<file path="config.mk">
export PLATFORM = ihp-sg13g2
export DESIGN_NAME = keypad_responder
export DESIGN_NICKNAME = d
export VERILOG_FILES = /design/src/rtl/kypd_pkg.sv /design/src/rtl/phase_timer.sv /design/src/rtl/keypad_responder.sv
export SDC_FILE = /design/constraint.sdc
export NUM_CORES = 1
export LEC_CHECK = 0
export ABC_AREA = 1
export BUFFER_PORTS_ARGS = -buffer_cell sg13g2_buf_2
export CAP_MARGIN = 20
export CELL_PAD_IN_SITES_DETAIL_PLACEMENT = 1
export CELL_PAD_IN_SITES_GLOBAL_PLACEMENT = 1
export CORE_ASPECT_RATIO = 0.8
export CORE_MARGIN = 35
export CORE_UTILIZATION = 40
export DETAILED_ROUTE_END_ITERATION = 16
export PLACE_DENSITY = 0.74
export SLEW_MARGIN = 10
export SYNTH_ARGS = -nofsm -noshare
export SYNTH_HDL_FRONTEND = slang
export SYNTH_SLANG_ARGS = --single-unit
</file>
<file path="constraint.sdc">
create_clock -name clk -period 2.3 [get_ports clk]
set_input_delay 0.575 -clock clk [delete_from_list [all_inputs] [get_ports clk]]
set_output_delay 0.575 -clock clk [all_outputs]
set_load 0.03 [all_outputs]
</file>
<file path="src/rtl/kypd_pkg.sv">
// Shared definitions for the 4x4 keypad: the key-to-(row, col) lookup used by
// both the responder and the submission scanner, plus the responder state set.
package kypd_pkg;

  typedef enum logic [2:0] {
    IDLE,
    PRESS_B,
    HOLD,
    REL_B,
    GAP
  } state_t;

  // Zero-based: row 0 / col 0 correspond to ROW[1] / COL[1].
  typedef struct packed {
    logic [1:0] row;
    logic [1:0] col;
  } key_pos_t;

  localparam logic [3:0] ROW_IDLE = 4'b1111;

  function automatic key_pos_t key_pos(input logic [3:0] key);
    key_pos_t p;
    p = '0;
    case (key)
      4'h1: p = '{2'd0, 2'd0};
      4'h2: p = '{2'd0, 2'd1};
      4'h3: p = '{2'd0, 2'd2};
      4'hA: p = '{2'd0, 2'd3};
      4'h4: p = '{2'd1, 2'd0};
      4'h5: p = '{2'd1, 2'd1};
      4'h6: p = '{2'd1, 2'd2};
      4'hB: p = '{2'd1, 2'd3};
      4'h7: p = '{2'd2, 2'd0};
      4'h8: p = '{2'd2, 2'd1};
      4'h9: p = '{2'd2, 2'd2};
      4'hC: p = '{2'd2, 2'd3};
      4'h0: p = '{2'd3, 2'd0};
      4'hF: p = '{2'd3, 2'd1};
      4'hE: p = '{2'd3, 2'd2};
      4'hD: p = '{2'd3, 2'd3};
    endcase
    return p;
  endfunction

endpackage

</file>
<file path="src/rtl/phase_timer.sv">
// Loadable down-counter shared by every responder phase; done marks the last
// cycle of the loaded length (count at zero).
module phase_timer #(
  parameter int W = 8
) (
  input  logic         clk,
  input  logic         reset,
  input  logic         load,
  input  logic [W-1:0] value,
  output logic         done
);

  logic [W-1:0] count;

  always_ff @(posedge clk or posedge reset) begin
    if (reset)               count <= '0;
    else if (load)           count <= value;
    else if (count != '0)    count <= count - W'(1);
  end

  assign done = (count == '0);

endmodule

</file>
<file path="src/rtl/keypad_responder.sv">
// Keypad responder: accepts a key over valid/ready, plays a bounced press/hold/
// release contact profile and answers the scanner's column drive on ROW.
//
// state   | meaning
// IDLE    | ready for a key, contact open
// PRESS_B | press bounce: closed/open half-phases
// HOLD    | contact held closed
// REL_B   | release bounce: open/closed half-phases
// GAP     | contact open, next key not yet accepted
module keypad_responder
  import kypd_pkg::*;
#(
  parameter int HOLD_CYCLES   = 5000000,
  parameter int BOUNCE_PERIOD = 100000,
  parameter int BOUNCE_COUNT  = 4,
  parameter int GAP_CYCLES    = 1000000
) (
  input  logic       clk,
  input  logic       reset,
  input  logic       key_valid,
  input  logic [3:0] key_code,
  output logic       key_ready,
  input  logic [4:1] COL,
  output logic [4:1] ROW,
  output logic       contact,
  output logic       busy
);

  localparam int MAX_A = (HOLD_CYCLES > GAP_CYCLES) ? HOLD_CYCLES : GAP_CYCLES;
  localparam int MAX_B = (BOUNCE_PERIOD > 2 * BOUNCE_COUNT) ? BOUNCE_PERIOD : 2 * BOUNCE_COUNT;
  localparam int CW    = $clog2((MAX_A > MAX_B) ? MAX_A : MAX_B) + 1;
  localparam logic [CW-1:0] PH_LAST = CW'(2 * BOUNCE_COUNT - 1);

  if (BOUNCE_PERIOD < 1) begin : g_bad_period
    $error("keypad_responder: BOUNCE_PERIOD must be >= 1");
  end

  state_t        state, nxt_state;
  logic [3:0]    key_q;
  logic [CW-1:0] phase, t_value;
  logic          t_load, t_done;
  logic          accept, bounce, last_half, seg_end, half_step;
  key_pos_t      pos;
  logic [3:0]    row_mask, col_mask;

  // Nearest non-empty segment after s; zero-length segments are skipped.
  function automatic state_t next_after(input state_t s);
    state_t n;
    n = IDLE;
    if (GAP_CYCLES > 0 && s inside {IDLE, PRESS_B, HOLD, REL_B}) n = GAP;
    if (BOUNCE_COUNT > 0 && s inside {IDLE, PRESS_B, HOLD})      n = REL_B;
    if (HOLD_CYCLES > 0 && s inside {IDLE, PRESS_B})             n = HOLD;
    if (BOUNCE_COUNT > 0 && s == IDLE)                           n = PRESS_B;
    return n;
  endfunction

  function automatic logic [CW-1:0] seg_len(input state_t s);
    logic [CW-1:0] v;
    case (s)
      PRESS_B, REL_B: v = CW'(BOUNCE_PERIOD - 1);
      HOLD:           v = CW'(HOLD_CYCLES - 1);
      GAP:            v = CW'(GAP_CYCLES - 1);
      default:        v = '0;
    endcase
    return v;
  endfunction

  always_comb begin
    accept    = key_valid && key_ready;
    bounce    = (state == PRESS_B) || (state == REL_B);
    last_half = (phase == PH_LAST);
    seg_end   = (state != IDLE) && t_done && (!bounce || last_half);
    half_step = bounce && t_done && !last_half;
    nxt_state = next_after(state);
    t_load    = accept || seg_end || half_step;
    t_value   = half_step ? seg_len(PRESS_B) : seg_len(nxt_state);
    pos       = key_pos(key_q);
    row_mask  = 4'b0001 << pos.row;
    col_mask  = 4'b0001 << pos.col;
  end

  phase_timer #(.W(CW)) u_timer (
    .clk   (clk),
    .reset (reset),
    .load  (t_load),
    .value (t_value),
    .done  (t_done)
  );

  always_ff @(posedge clk or posedge reset) begin
    if (reset) begin
      state     <= IDLE;
      key_ready <= 1'b1;
      contact   <= 1'b0;
      ROW       <= ROW_IDLE;
      key_q     <= '0;
      phase     <= '0;
    end else begin
      ROW <= (contact && ((COL & col_mask) == 4'b0000)) ? ~row_mask : ROW_IDLE;
      if (accept) key_q <= key_code;
      if (accept || seg_end) begin
        state     <= nxt_state;
        contact   <= (nxt_state inside {PRESS_B, HOLD});
        key_ready <= (nxt_state == IDLE);
        phase     <= '0;
      end else if (half_step) begin
        contact <= !contact;
        phase   <= phase + CW'(1);
      end
    end
  end

  assign busy = !key_ready;

endmodule
</file>
Word-level counts from Yosys, hierarchy flattened

Memories as Yosys holds them, arrays and structs flattened.
Cells that the tools add are included.

Flip-flop bits (word level): 61
ROM bits: 64
Input port bits: 11
Output and inout bits: 7
Word-level logic and storage cells: 62
Memories: 1

Memory list:

| memory           | depth | width | rd ports | clocked after Yosys merged registers in | write ports | line           | text |
|---|---|---|---|---|---|---|---|
| (name not given) | 16    | 4     | 1        | 0                                       | 0           | kypd_pkg.sv:24 | `case (key)` |

$add $sub $neg: 2
Equality and inequality tests: 8
Shift operators: 2
Mux-type cells: 13
Bitwise operators: 2
Reductions and logical operators: 27

Operator list:

| cell                  | number |
|---|---|
| $mux 24               | 5 |
| $pmux 23 s3           | 1 |
| $add 24x1->24 const B | 1 |
| $eq 24x3->1 const B   | 1 |
| $logic_not 24->1      | 1 |
| $reduce_bool 24->1    | 1 |
| $sub 24x1->24 const B | 1 |
| $eq 3x2->1 const B    | 4 |
| $mux 3                | 4 |
| $reduce_bool 2->1     | 4 |
| $shl 1x2->4 const A   | 2 |
| $eq 3x1->1 const B    | 2 |
| $logic_and 1x1->1     | 6 |
| $logic_not 3->1       | 2 |
| $reduce_bool 3->1     | 2 |
| $and 4x4->4           | 1 |
| $logic_not 1->1       | 4 |
| $logic_not 4->1       | 1 |
| $logic_or 1x1->1      | 4 |
| $mux 4                | 1 |
| $not 4->4             | 1 |
| $reduce_bool 4->1     | 1 |
| $eq 3x3->1 const B    | 1 |
| $mux 1                | 2 |
| $reduce_or 2->1       | 1 |

Depth between registers and ports, before layout

Gate-level depths: netlist of the first run.

Word-level depth: 11
Gate-level depth with buffers: 15
Depth with buffers taken out: 15

By module

From an unflattened synthesis of the first run, not the netlist that was laid out.

Cells, all modules: 447
Area, all modules: 6076.4 sq um

Modules (own cells, without submodules):

| module           | times used | cells each | area an instance (sq um) | seq. area each (sq um) |
|---|---|---|---|---|
| keypad_responder | 1          | 274        | 3657.8                   | 1812.6 |
| phase_timer      | 1          | 173        | 2418.6                   | 1175.7 |

Worst setup path after synthesis of the first run

No wires, ideal clock.

Path type: register to register
From: register u_timer.count[0]
To: register phase[14]
Library setup time: 119 ps
Data arrival time: 1505 ps
Slack: 676 ps
Cell stages (with the launch flop): 14
Buffers on the path: 2
Clock period less this slack: 1624 ps
Path through: dfrbpq_1 -> nor2_2 -> nand4_1 -> nor3_2 -> nand4_1 -> buf_4 -> nor2_2 -> nand2_2 -> nor2_2 -> buf_8 -> nand2_2 -> nor3_2 -> nand2_1 -> nor2b_1

Word-level cells in the longest chain between the ends: 5
Elaborated cells between the ends (all ways): 8
Those cells by class: mux (1); reduce/logical (7)

RTL lines:

| what                                                | line                    | text |
|---|---|---|
| start: declaration                                  | phase_timer.sv:13       | `logic [W-1:0] count;` |
| start signal: assignment                            | phase_timer.sv:17       | `else if (load) count <= value;` |
| start signal: assignment                            | phase_timer.sv:18       | `else if (count != '0) count <= count - W'(1);` |
| $logic_not 24->1 (*)                                | phase_timer.sv:21       | `assign done = (count == '0);` |
| $logic_and 1x1->1 (2 in a row)                      | keypad_responder.sv:72  | `seg_end = (state != IDLE) && t_done && (!bounce \|\| last_half);` |
| $logic_or 1x1->1                                    | keypad_responder.sv:101 | `if (accept \|\| seg_end) begin` |
| $mux 24 / $reduce_bool 2->1 (equally long branches) | n/a                     |  |
| end signal: assignment                              | keypad_responder.sv:108 | `phase <= phase + CW'(1);` |
| end: declaration                                    | keypad_responder.sv:40  | `logic [CW-1:0] phase, t_value;` |

Every way passes the cells marked *; elsewhere a longest branch is shown, timed or not.
A chain may end at the register's enable or synchronous reset.

Final worst setup path of the first run

From: register u_timer.count[0]
To: register u_timer.count[16]

Word-level cells in the longest chain between the ends: 6
Elaborated cells between the ends (all ways): 13
Those cells by class: add/sub (1); mux (3); reduce/logical (9)

RTL lines:

| what |
|---|
| parallel branches: the longest is 6 deep, another holds $sub 24x1->24 |

Parallel ways; which one is timed is not known. The select of a mux whose other input is x is not followed.

==> summary by stage, run 1 <==
Timing
The worst-margin pin slew is 0.301 ns. The count of final max-slew check failures is 0. Setup repair after global routing left no endpoint under its margin. Clock skew on the completed layout was measured at around 0.005 ns.

Across all hold checks on the routed design, the worst slack comes to 0.277 ns. The fraction of the cycle the final worst path needs is 0.895. The max-fanout violation count is 1. Setup violations remaining at the end of the flow were counted as 0. The achievable frequency is slightly below 0.5 GHz. After routing, the total negative slack on setup checks comes to 0 ns. Counting I/O delays and the setup requirement, the final critical path takes about 2.1 ns.

Measured against its own limit, the worst slew margin works out to 0.880. The count of final hold-check violations was 0.

Synthesis
Yosys attributes the largest share of cell area to sg13g2_dfrbpq_1 51%, sg13g2_nor2_1 7.5%, sg13g2_a21oi_1 5.8%. The most used flip-flop cell after synthesis is sg13g2_dfrbpq_1. The total standard cell area after synthesis is 5840 sq um. The count of mapped cells out of synthesis is between 300 and 400.

The total nets after synthesis is 408. The area share of the largest cell type after synthesis is 0.512. The flop and latch count out of synthesis is 61. The average footprint of a synthesized cell is between 10 and 15 sq um. Of the synthesized area, sequential elements account for 0.512.

The number of synthesis warnings is 1. The biggest area contributor in the post-synthesis netlist is sg13g2_dfrbpq_1. Counting instances in the post-synthesis netlist gives the leading cell types as 61 x sg13g2_dfrbpq_1, 60 x sg13g2_nor2_1, 56 x sg13g2_inv_1.

In this run, distinct cell masters in the synthesized netlist total 29. The most frequent cell after synthesis is sg13g2_dfrbpq_1.

Critical path
The critical path startpoint category is a flip-flop. The highest cell delay on the worst timing path is roughly 0.2 ns. The depth of the worst register-to-register path is 15. The worst setup path category is reg2reg. The category of cells accounting for the largest share of critical-path delay is simple AND/OR/NAND/NOR gates. The destination of the worst register-to-register timing path is u_timer.count[16]$_DFFE_PP0P_. The capture point of the worst path is u_timer.count[16]$_DFFE_PP0P_.

The signal on the critical path passes through nor2_2 > nand4_1 > buf_4 > nor3_2 > nand4_1 > buf_2 > nor3_2 > nand3_1 > nand2_1 > buf_1 > buf_1 > nand2_1 > nand2_1 > nor2_1 > nor2b_1. The launching element of the worst setup path is u_timer.count[0]$_DFFE_PP0P_. The critical register-to-register path startpoint is u_timer.count[0]$_DFFE_PP0P_. Setup slack on the worst reg-to-reg path comes out at around 0.24 ns.

The cell type of the slowest stage on the worst timing path is sg13g2_dfrbpq_1. The number of buffers and inverters on the critical path is 4. The cell depth of the worst setup path is 15.

Of all nets on the critical path, the largest fanout is 8. The library cell appearing most often on the critical path is sg13g2_nand2_1. The type of destination of the critical path is a flip-flop.

The signal arrival time at the worst endpoint is roughly 2.3 ns. The critical path required time is between 2 and 3 ns.

CTS
The CTS tree is built. The H-tree depth reported by CTS is 4. The count of cells resized by post-cts repair is 0. After clock tree synthesis, the flow added hold-fix buffers numbering 0.

The number of clock buffers added by TritonCTS is 17. Counting along the longest clock path gives a buffer depth of 2. Post-CTS timing repair inserted 0 buffers for setup. Clock-pin slew was measured on the worst setup and hold paths at ~0.030 ns. The clock sink count is a little over 60. The clock root buffer is sg13g2_buf_4. For the worst-skew pair, the clock arrives at the later sink with an insertion delay of between 0.3 and 0.4 ns.

Worst hold path
The number of cells traversed by the worst hold path is 2. The path class of the tightest hold or removal check is reg2reg.

Die
The initial utilization of the core area, before any placement, comes to 0.424. The chip height is about 180 um. Tap insertion was completed with 0 tapcells. The full die area is ~37,000 sq um. In this run the horizontal extent of the chip is 205 um. The number of standard-cell rows in the floorplan is 27.

The area of the placeable core is approximately 14,000 sq um. Pin placement for this block handled 18 I/O pins.

Cells and area
The antenna diode instance count is 0. The fill cell instance count of the final layout is between 900 and 1,000. The finished layout holds 452 standard cells, fillers aside. The final layout contains ~460 nets. In the final layout, the multi-input gates occupy 2400 sq um. The register cell area after layout is about 3000 sq um. The fraction of layout cells with a size suffix above 1 is 0.124.

The area growth from synthesis to layout is 11.2%.

Status
The flow ran to the end, but the final reports show violations. The final reports fail on max-fanout violations.

Drt
For this block, the via count after detailed routing is roughly 2,600. The final layout contains routed wiring with a total length of between 10 and 15 mm. The routed design uses 46 um of Metal4 wire. After detailed routing, the number of vias per cell comes to between 5 and 6. The length of the first detailed-routing pass in iterations is 4. The post-route Metal2 wirelength is a little under 6 mm.

The detail route stage leaves a number of antenna-violating nets equal to 0. The DRC violation count after routing is 0. The detailed-routed wire length on Metal3 is approximately 4.8 mm. The number of violations reported at the end of detailed-routing iteration 0 is between 100 and 150. The top routing layer in use is Metal4. Dividing the detail-routed wire length by the instance count gives about 24 um.

GRT
The remaining global-route overflow is 0. The initial antenna violation count is 0. The number of global-route vias before repair is roughly 2,900. The total track usage is 0.0416. The first global-routing pass estimated about 18 mm of wire. Entering global routing, the biggest net connects 17 pins.

Placed design
Buffers placed on the I/O ports in this run total 17. The weighted congestion reported at the end of routability-driven placement is approximately 0.47. The number of placed instances, taps included, is between 400 and 500.

The final HPWL from detailed placement is approximately 8.5 mm.

Power and ir drop
The worst-case IR drop observed on VDD is 6720 uV. Summed over all cells, the static leakage comes to ~440 nW. The power density relative to cell area is 541 nW/um^2.

Flow run
The total of max-cap violations is 0.
-- logic make-up (layout without fill, tap and decap cells) --
logic type,Yosys count,after routing,synth area share
XOR/XNOR,7,7,0.0174
flip-flops,61,61,0.512
buffers and inverters,68,123,0.0768
AO/OA/AOI/OAI,67,67,0.109
AND/OR/NAND/NOR,194,194,0.285
-- power by group --
| group | internal [mW] | total, mW | switching, mW |
|---|---|---|---|
| Sequential | 1.78 | 1.88 | 0.0990 |
| Clock | 0.527 | 0.828 | 0.301 |
| Combinational | 0.300 | 0.802 | 0.503 |
| Total | 2.60 | 3.51 | 0.902 |
-- cells in the final DEF, fill, tap and decap left out, types with 6 or more instances in the layout --
master,count
sg13g2_a21oi_1,37
sg13g2_buf_1,23
sg13g2_buf_2,21
sg13g2_buf_8,16
sg13g2_dfrbpq_1,61
sg13g2_inv_1,59
sg13g2_nand2_1,43
sg13g2_nand2b_1,13
sg13g2_nand3_1,14
sg13g2_nor2_1,60
sg13g2_nor2b_1,8
sg13g2_nor3_1,25
sg13g2_nor3_2,6
sg13g2_nor4_1,6
sg13g2_o21ai_1,24
sg13g2_xnor2_1,6
-- flip-flops by register name, indices dropped and copies added, names as in the netlist --
name and cells:
u_timer.count 24, state 3, key_ready 1, contact 1, key_q 4, ROW 4
phase 24
-- final cells by class --
type,count,area share
clock buffers,17,0.0604
repair buffers,45,0.0573
clock inverters,3,0.00252
inverters,58,0.0492
flip-flops and latches,61,0.461
multi-input cells,268,0.370
-- through the flow --
step / setup WS (ns) / util / power (mW) / instance area (sq um)
3_3_place_gp: 0.256 / 0.439 / 2.67 / 6050
4_1_cts: 0.0970 / 0.469 / 3.54 / 6460
6_report: 0.241 / 0.471 / 3.51 / 6490
2_1_floorplan: 0.447 / - / 2.48 / 5840
5_1_grt: 0.0611 / 0.471 / 3.70 / 6490
3_5_place_dp: 0.0978 / 0.439 / 2.70 / 6050
-- how the worst min path moves through the flow --
| stage | startpoint | end |
|---|---|---|
| floorplan | u_timer.count[23]$_DFFE_PP0P_ | u_timer.count[23]$_DFFE_PP0P_ |
| global placement | u_timer.count[23]$_DFFE_PP0P_ | u_timer.count[23]$_DFFE_PP0P_ |
| detailed placement | u_timer.count[23]$_DFFE_PP0P_ | u_timer.count[23]$_DFFE_PP0P_ |
| CTS | u_timer.count[23]$_DFFE_PP0P_ | u_timer.count[23]$_DFFE_PP0P_ |
| global route | u_timer.count[23]$_DFFE_PP0P_ | u_timer.count[23]$_DFFE_PP0P_ |
| finish | u_timer.count[23]$_DFFE_PP0P_ | u_timer.count[23]$_DFFE_PP0P_ |
-- worst reg2reg max path, stage by stage, from the launching register on --
cell             delay (ns)
sg13g2_dfrbpq_1        0.20
sg13g2_nor2_2          0.11
sg13g2_nand4_1         0.14
sg13g2_buf_4           0.11
sg13g2_nor3_2          0.10
sg13g2_nand4_1         0.13
sg13g2_buf_2           0.11
sg13g2_nor3_2          0.14
sg13g2_nand3_1         0.14
sg13g2_nand2_1         0.17
sg13g2_buf_1           0.20
sg13g2_buf_1           0.14
sg13g2_nand2_1         0.10
sg13g2_nand2_1         0.06
sg13g2_nor2_1          0.04
sg13g2_nor2b_1         0.04
-- layer usage --
metal / up-vias / track usage
Metal2: 1158 / 0.101
Metal4: 0 / 0
Metal5: - / 0
Metal1: 1453 / -
Metal3: 13 / 0.0685
Power figures use the tool's default switching activity.
==> run 2: changes to the inputs <==
--- a/config.mk
+++ b/config.mk
@@ -10,7 +10,7 @@
 export CAP_MARGIN = 20
 export CELL_PAD_IN_SITES_DETAIL_PLACEMENT = 1
 export CELL_PAD_IN_SITES_GLOBAL_PLACEMENT = 1
-export CORE_ASPECT_RATIO = 0.8
+export CORE_ASPECT_RATIO = 0.9
 export CORE_MARGIN = 35
 export CORE_UTILIZATION = 40
 export DETAILED_ROUTE_END_ITERATION = 16
==> constraint.sdc (replaced) <==
create_clock -name clk -period 2.3 [get_ports clk]
set_input_delay 0.115 -clock clk [delete_from_list [all_inputs] [get_ports clk]]
set_output_delay 0.115 -clock clk [all_outputs]
set_load 0.03 [all_outputs]
==> summary by stage, run 2 (synthesized netlist as in run 1, its figures left out) <==
Critical path
The buffering stage count on the worst path with inverters included is 2 (was 4). The biggest fanout along the worst timing path is 7 (was 8). The critical path required time came to 2.49 ns (was 2.51 ns). The library cell appearing most often on the critical path is sg13g2_nor2_2 (was sg13g2_nand2_1).

The cell type of the slowest stage on the worst timing path is sg13g2_nand4_1 (was sg13g2_dfrbpq_1). The worst setup path category is reg2reg (unchanged). CP cell instances: nor2_2 > nand4_1 > nor3_2 > nand4_1 > buf_1 > nor2_2 > nand2_2 > nor2_2 > nand2_2 > inv_1 > a21oi_1 > nor3_1 (was nor2_2 > nand4_1 > buf_4 > nor3_2 > nand4_1 > buf_2 > nor3_2 > nand3_1 > nand2_1 > buf_1 > buf_1 > nand2_1 > nand2_1 > nor2_1 > nor2b_1). The highest cell delay on the worst timing path is 0.21 ns (was 0.20 ns). The critical path startpoint category is a flip-flop (unchanged). The type of destination of the critical path is a flip-flop (unchanged).

The signal arrival time at the worst endpoint is 2.14 ns (was 2.27 ns). The category of cells accounting for the largest share of critical-path delay is simple AND/OR/NAND/NOR gates (unchanged).

Die
The number of ports placed on the die boundary is 18 (unchanged). The chip height is 185 um (was 178 um). The width of the chip is 197 um (was 205 um). The area of the placeable core came to 13,900 sq um (was 13,800 sq um). The full die area is 36,400 sq um (was 36,500 sq um). The effective utilization at floorplan came to 0.418 (was 0.424). The number of standard-cell rows in the floorplan is 29 (was 27). The tap cell instance count came to 0 (unchanged).

Cells and area
The fraction of layout cells with a size suffix above 1 is 0.115 (was 0.124). The fill cell instance count of the final layout was 987 (was 970). The post-route standard cell area excluding fillers is 6520 sq um (was 6490 sq um). The register cell area after layout is 2990 sq um (unchanged). The synthesis-to-layout area growth is 11.8% (was 11.2%).

The commonest non-fill, non-tap cell in the layout is sg13g2_dfrbpq_1 (unchanged). The number of nets in the final layout was 464 (was 462). Highest-count cells in the layout ignoring fill and taps: 61 x sg13g2_dfrbpq_1, 60 x sg13g2_nor2_1, 59 x sg13g2_inv_1, 43 x sg13g2_nand2_1, 37 x sg13g2_a21oi_1 (unchanged).

Biggest regs: phase: 24 flops, u_timer.count: 24 flops (unchanged). The antenna diode instance count is 0 (unchanged). The area taken by multi-input logic gates was 2400 sq um (unchanged).

Timing
The fraction of the cycle the final worst path needs is 0.848 (was 0.895). The number of failing setup endpoints in the final timing report is 0 (unchanged). The max-fanout violation count was 1 (unchanged). The worst setup skew after layout is 0.00607 ns (was 0.00498 ns). RSZ-0062 raised after global routing: false (unchanged). The count of final max-slew check failures is 0 (unchanged). The worst relative slew slack is 0.884 (was 0.880). The count of final hold-check violations came to 0 (unchanged). The final-layout worst hold slack is 0.0925 ns (was 0.277 ns). The final total negative setup slack was 0 ns (unchanged).

The post-route minimum period is 1.95 ns (was 2.06 ns). The worst-margin pin slew was 0.292 ns (was 0.301 ns). The achievable frequency is 0.513 GHz (was 0.486 GHz).

CTS
The H-tree depth reported by CTS came to 4 (unchanged). The clock root buffer is sg13g2_buf_4 (unchanged). The number of buffers inserted during clock tree synthesis is 17 (unchanged). The CTS tree is built (unchanged).

The clock sink count is 61 (unchanged). The count of cells resized by post-cts repair is 0 (unchanged). The clock edge transition at the registers on the reported setup and hold paths is 0.03 ns (about the same). The post-CTS setup buffer count is 0 (unchanged). The hold buffer count at cts was 4 (was 0). The buffer depth of the longest clock path is 2 (unchanged).

The worst-skew pair later-pin latency came to 0.33 ns (about the same).

Drt
The number of violations reported at the end of detailed-routing iteration 0 was 140 (was 105). The overall routed net length is 10.5 mm (was 10.7 mm). The routed length per instance is 23.2 um (was 23.8 um). The DRC violation count after routing was 0 (unchanged). The via count came to 2,672 (was 2,624). The per-cell via count in the routed design came to 5.89 (was 5.81). The length of the first detailed-routing pass in iterations came to 4 (unchanged).

The residual antenna-violating net count after detailed routing is 0 (unchanged).

Power and ir drop
The power density relative to cell area was 536 nW/um^2 (was 541 nW/um^2). The share of power burned in the clock network is 0.235 (was 0.236). The power spent charging and discharging nets is 0.892 mW (was 0.902 mW). The fraction of power spent switching nets is 0.255 (was 0.257). The internal power is 2.60 mW (about the same). The peak ir drop on the vdd network is 6740 uV (was 6720 uV).

The combinational share of power is 0.230 (was 0.229). The leakage power total is 450 nW (was 441 nW). The share of total power in sequential cells is 0.536 (was 0.535).

GRT
The maximum number of pins on one net before global-route repair was 17 (unchanged). The Metal3 track demand over resource in global routing is 0.0685 (about the same). The remaining global-route overflow is 0 (unchanged). The total track usage is 0.0413 (was 0.0416). The initial antenna violation count was 0 (unchanged). The number of global-route vias before repair is 2,860 (was 2,870). The global-route Metal4 utilization came to 0 (unchanged). The Metal2 usage in global routing came to 0.0999 (was 0.101). The wire length of the first global-routing pass is 17.3 mm (was 17.6 mm). The busiest layer in global routing is Metal2 (unchanged).

Placed design
The final HPWL from detailed placement is 8.22 mm (was 8.53 mm). The weighted congestion reported at the end of routability-driven placement is 0.493 (was 0.468). The instance area after placement is 6050 sq um (about the same). The quantity of I/O buffers inserted on ports is 17 (unchanged).

Worst hold path
The class of the most critical hold timing path is in2async (was reg2reg).

Status
Violated checks: max-fanout violations (unchanged). Result of the run: complete, but fails checks (unchanged).

Flow run
The total of max-cap violations is 0 (unchanged).
-- run 2: final timing paths --
check,from,endpoint,slack (ns),cells after the start
max in group asynchronous,reset,phase[7]$_DFFE_PP0P_,1.56,5
min in group clk,COL[3],ROW[4]$_DFF_PP1_,0.15,6
worst max-delay path,u_timer.count[0]$_DFFE_PP0P_,phase[11]$_DFFE_PP0P_,0.35,12
worst min register to register,u_timer.count[23]$_DFFE_PP0P_,u_timer.count[23]$_DFFE_PP0P_,0.27,2
worst min-delay path,reset,u_timer.count[17]$_DFFE_PP0P_,0.09,2
worst max register to register,u_timer.count[0]$_DFFE_PP0P_,phase[11]$_DFFE_PP0P_,0.35,12
-- run 2: worst reg2reg max path, stage delays in order (launching register included) --
cell	delay [ns]
sg13g2_dfrbpq_1	0.20
sg13g2_nor2_2	0.11
sg13g2_nand4_1	0.21
sg13g2_nor3_2	0.16
sg13g2_nand4_1	0.17
sg13g2_buf_1	0.16
sg13g2_nor2_2	0.08
sg13g2_nand2_2	0.05
sg13g2_nor2_2	0.17
sg13g2_nand2_2	0.20
sg13g2_inv_1	0.11
sg13g2_a21oi_1	0.09
sg13g2_nor3_1	0.10
-- run 2: final cells by class --
cell class | instances | share of cell area
Sequential cell | 61 | 0.458
Multi-Input combinational cell | 268 | 0.368
Timing Repair Buffer | 47 | 0.0628
Clock buffer | 17 | 0.0601
Inverter | 58 | 0.0489
Clock inverter | 3 | 0.00250
-- run 2: power groups by stage --
stage,clock network [mW],logic [mW],registers (mW)
2_1_floorplan,0,0.600,1.88
3_3_place_gp,0,0.783,1.88
3_5_place_dp,0,0.806,1.89
4_1_cts,0.839,0.817,1.87
5_1_grt,0.890,0.909,1.89
6_report,0.820,0.804,1.87
-- run 2: stage by stage --
step                total power [mW]   util  cells  worst slack [ns]
floorplan                       2.48      -    397             0.676
global placement                2.66  0.434    430             0.422
detailed placement              2.69  0.434    430             0.380
CTS                             3.53  0.468    454             0.354
global route                    3.69  0.468    454             0.152
finish                          3.50  0.468    454             0.350
-- run 2: routing by layer --
metal / vias up / wire length [um]
Metal5: - / 0
Metal4: 0 / 110
Metal3: 22 / 4590
Metal2: 1197 / 5810
Metal1: 1453 / -
==> run 3: changes to the inputs <==
--- a/config.mk
+++ b/config.mk
@@ -5,7 +5,7 @@
 export SDC_FILE = /design/constraint.sdc
 export NUM_CORES = 1
 export LEC_CHECK = 0
-export ABC_AREA = 1
+export ABC_AREA = 0
 export BUFFER_PORTS_ARGS = -buffer_cell sg13g2_buf_2
 export CAP_MARGIN = 20
 export CELL_PAD_IN_SITES_DETAIL_PLACEMENT = 1
@@ -14,7 +14,7 @@
 export CORE_MARGIN = 35
 export CORE_UTILIZATION = 40
 export DETAILED_ROUTE_END_ITERATION = 16
-export PLACE_DENSITY = 0.74
+export PLACE_DENSITY = 0.72
 export SLEW_MARGIN = 10
 export SYNTH_ARGS = -nofsm -noshare
 export SYNTH_HDL_FRONTEND = slang
==> constraint.sdc (replaced) <==
create_clock -name clk -period 1.9 [get_ports clk]
set_input_delay 0.095 -clock clk [delete_from_list [all_inputs] [get_ports clk]]
set_output_delay 0.095 -clock clk [all_outputs]
set_load 0.03 [all_outputs]
==> summary by stage, run 3 <==
Drt
The length of the first detailed-routing pass in iterations is 4 (unchanged). The DRC violation count after routing came to 0 (unchanged). The length of routed Metal4 wiring is 18 um (was 110 um). The detailed-routed wire length on Metal3 came to 4.69 mm (was 4.59 mm). The via count is 2,794 (was 2,672).

The overall routed net length was 11.5 mm (was 10.5 mm). The routed length per instance came to 26.6 um (was 23.2 um). The number of violations reported at the end of detailed-routing iteration 0 is 161 (was 140).

The per-cell via count in the routed design was 6.45 (was 5.89). The post-route Metal2 wirelength is 6.79 mm (was 5.81 mm). The residual antenna-violating net count after detailed routing is 0 (unchanged).

Cells and area
The antenna diode instance count came to 0 (unchanged). The commonest non-fill, non-tap cell in the layout was sg13g2_dfrbpq_1 (unchanged). Highest-count cells in the layout ignoring fill and taps: 61 x sg13g2_dfrbpq_1, 36 x sg13g2_o21ai_1, 36 x sg13g2_a21oi_1, 33 x sg13g2_buf_1, 32 x sg13g2_nor2_1 (was 61 x sg13g2_dfrbpq_1, 60 x sg13g2_nor2_1, 59 x sg13g2_inv_1, 43 x sg13g2_nand2_1, 37 x sg13g2_a21oi_1). Biggest regs: phase: 24 flops, u_timer.count: 24 flops (unchanged).

The number of nets in the final layout is 443 (was 464). The synthesis-to-layout area growth is 12.3% (was 11.8%). The fraction of layout cells with a size suffix above 1 is 0.0855 (was 0.115). The final cell count without fillers was 433 (was 454).

Timing
The worst setup skew after layout is 0.00654 ns (was 0.00607 ns). The worst relative slew slack is 0.817 (was 0.884). The number of failing setup endpoints in the final timing report is 0 (unchanged).

The max-fanout violation count is 1 (unchanged). The achievable frequency was 0.564 GHz (was 0.513 GHz). The fraction of the cycle the final worst path needs was 0.933 (was 0.848).

The count of final hold-check violations is 0 (unchanged). The worst-margin pin slew is 0.459 ns (was 0.292 ns). The post-route minimum period is 1.77 ns (was 1.95 ns). RSZ-0062 raised after global routing: false (unchanged). The final total negative setup slack is 0 ns (unchanged). The count of final max-slew check failures is 0 (unchanged).

Die
The full die area is 37,200 sq um (was 36,400 sq um). The chip height is 186 um (was 185 um). The effective utilization at floorplan was 0.412 (was 0.418).

The number of ports placed on the die boundary is 18 (unchanged). The tap cell instance count is 0 (unchanged). The area of the placeable core is 14,600 sq um (was 13,900 sq um). The number of standard-cell rows in the floorplan came to 30 (was 29). The width of the chip was 199 um (was 197 um).

Synthesis
The share of the yosys chip area belonging to registers is 0.496 (was 0.512). Most area-consuming cells after synthesis: sg13g2_dfrbpq_1 50%, sg13g2_a21oi_1 5.4%, sg13g2_o21ai_1 5.4% (was sg13g2_dfrbpq_1 51%, sg13g2_nor2_1 7.5%, sg13g2_a21oi_1 5.8%). The most frequent cell after synthesis is sg13g2_dfrbpq_1 (unchanged). The flop and latch count out of synthesis is 61 (unchanged). The area share of the largest cell type after synthesis is 0.496 (was 0.512).

The count of unique library cells instantiated by Yosys is 31 (was 29). The most used flip-flop cell after synthesis is sg13g2_dfrbpq_1 (unchanged). Top post-synthesis cells by count: 61 x sg13g2_dfrbpq_1, 36 x sg13g2_a21oi_1, 36 x sg13g2_o21ai_1 (was 61 x sg13g2_dfrbpq_1, 60 x sg13g2_nor2_1, 56 x sg13g2_inv_1). The average footprint of a synthesized cell came to 16.2 sq um (was 14.7 sq um).

The number of synthesis warnings is 1 (unchanged). The total standard cell area after synthesis is 6030 sq um (was 5840 sq um). The cell accounting for the most synthesized area was sg13g2_dfrbpq_1 (unchanged). The count of mapped cells out of synthesis is 372 (was 397).

The total nets after synthesis is 383 (was 408).

Power and ir drop
The power density relative to cell area is 521 nW/um^2 (was 536 nW/um^2). The internal power was 2.84 mW (was 2.60 mW). The share of power burned in the clock network is 0.288 (was 0.235).

The fraction of power spent switching nets is 0.195 (was 0.255). The share of total power in sequential cells is 0.600 (was 0.536). The leakage power total is 483 nW (was 450 nW). The power spent charging and discharging nets is 0.685 mW (was 0.892 mW).

The peak ir drop on the vdd network came to 5270 uV (was 6740 uV). The combinational share of power is 0.112 (was 0.230).

GRT
The initial antenna violation count was 0 (unchanged). The wire length of the first global-routing pass came to 18.7 mm (was 17.3 mm). The maximum number of pins on one net before global-route repair is 17 (unchanged).

The remaining global-route overflow is 0 (unchanged). The total track usage is 0.0437 (was 0.0413). The number of global-route vias before repair is 2,951 (was 2,860).

Placed design
The final HPWL from detailed placement is 8.62 mm (was 8.22 mm). The quantity of I/O buffers inserted on ports is 17 (unchanged). The weighted congestion reported at the end of routability-driven placement was 0.477 (was 0.493).

The number of cells after detailed placement is 408 (was 430).

CTS
The count of cells resized by post-cts repair is 0 (unchanged). The CTS tree is built (unchanged). The clock edge transition at the registers on the reported setup and hold paths is 0.03 ns (about the same). The clock sink count is 61 (unchanged).

The number of buffers inserted during clock tree synthesis is 17 (unchanged). The clock root buffer is sg13g2_buf_4 (unchanged). The buffer depth of the longest clock path is 2 (unchanged).

The worst-skew pair later-pin latency came to 0.34 ns (was 0.33 ns). The H-tree depth reported by CTS is 4 (unchanged).

Critical path
The highest cell delay on the worst timing path is 0.43 ns (was 0.21 ns). The critical path startpoint category is a flip-flop (unchanged). The type of destination of the critical path is a flip-flop (unchanged). The worst setup path category is reg2reg (unchanged). The cell type of the slowest stage on the worst timing path is sg13g2_nand4_1 (unchanged). The library cell appearing most often on the critical path is sg13g2_and4_1 (was sg13g2_nor2_2). The category of cells accounting for the largest share of critical-path delay is simple AND/OR/NAND/NOR gates (unchanged).

The signal arrival time at the worst endpoint is 1.98 ns (was 2.14 ns). The biggest fanout along the worst timing path is 8 (was 7). CP cell instances: nor4_1 > and4_1 > and4_1 > nand4_1 > or3_1 > a21oi_1 (was nor2_2 > nand4_1 > nor3_2 > nand4_1 > buf_1 > nor2_2 > nand2_2 > nor2_2 > nand2_2 > inv_1 > a21oi_1 > nor3_1). The critical path required time is 2.11 ns (was 2.49 ns). The buffering stage count on the worst path with inverters included came to 0 (was 2).

Worst hold path
The class of the most critical hold timing path is in2reg (was in2async).

Status
Result of the run: complete, but fails checks (unchanged). Violated checks: max-fanout violations (unchanged).

Flow run
The total of max-cap violations is 0 (unchanged).
==> run 3: final timing paths <==
kind | end | start | slack (ns) | cells after the start
min in group asynchronous | phase[20]$_DFFE_PP0P_ | reset | 0.08 | 2
worst min register to register | u_timer.count[23]$_DFFE_PP0P_ | u_timer.count[23]$_DFFE_PP0P_ | 0.28 | 2
worst min-delay path | ROW[4]$_DFF_PP1_ | COL[2] | 0.04 | 4
max in group asynchronous | ROW[3]$_DFF_PP1_ | reset | 1.28 | 4
worst max register to register | phase[8]$_DFFE_PP0P_ | u_timer.count[19]$_DFFE_PP0P_ | 0.13 | 6
worst max-delay path | phase[8]$_DFFE_PP0P_ | u_timer.count[19]$_DFFE_PP0P_ | 0.13 | 6
==> run 3: routing by layer <==
metal,up-vias,track usage,part of all wire
Metal4,0,0,0.0016
Metal1,1486,-,-
Metal3,6,0.0620,0.41
Metal2,1302,0.119,0.59
Metal5,-,0,0
==> run 3: area by class of cell <==
type,count,area (sq um)
clock buffers,17,392
clock inverters,3,16.3
fillers,1012,7870
inverters,23,125
multi-input cells,274,2770
flip-flops and latches,61,2990
repair buffers,55,475
==> run 3: what timing repair did <==
item                                   in CTS  in global routing
setup endpoints to repair                   0                  0
endpoints found under the hold margin       5                  0
hold buffers                                5                  0
setup buffers                               0                  0
==> run 3: through the flow <==
step	power [mW]	worst slack [ns]	cell area [sq um]	utilization	hold WS, ns
5_1_grt	3.66	0.00301	6770	0.462	0.0301
3_3_place_gp	2.49	0.238	6280	0.429	0.265
3_5_place_dp	2.51	0.150	6280	0.429	0.265
2_1_floorplan	2.41	0.354	6030	-	0.191
6_report	3.52	0.126	6770	0.462	0.0403
4_1_cts	3.54	0.135	6770	0.462	0.0290
==> run 3: tightest hold or removal path: cells and delay by family <==
family                 cells  cell delay (ns)
AND/OR/NAND/NOR            2             0.15
buffers and inverters      1             0.05
AO/OA/AOI/OAI              1             0.05
==> run 3: cell families (layout without fill, tap and decap cells) <==
group / after synthesis / count (layout) / share of synthesized area
xor+xnor: 31 / 31 / 0.0747
mux: 4 / 4 / 0.0120
buf+inv: 37 / 98 / 0.0446
compound gates: 76 / 76 / 0.116
flops: 61 / 61 / 0.496
simple gates: 163 / 163 / 0.257
==> run 3: power by group through the flow <==
stage	Clock, mW	Combinational, mW	Sequential (mW)
5_1_grt	1.09	0.443	2.13
3_3_place_gp	0	0.368	2.12
4_1_cts	1.03	0.395	2.11
2_1_floorplan	0	0.304	2.11
3_5_place_dp	0	0.382	2.13
6_report	1.01	0.394	2.11
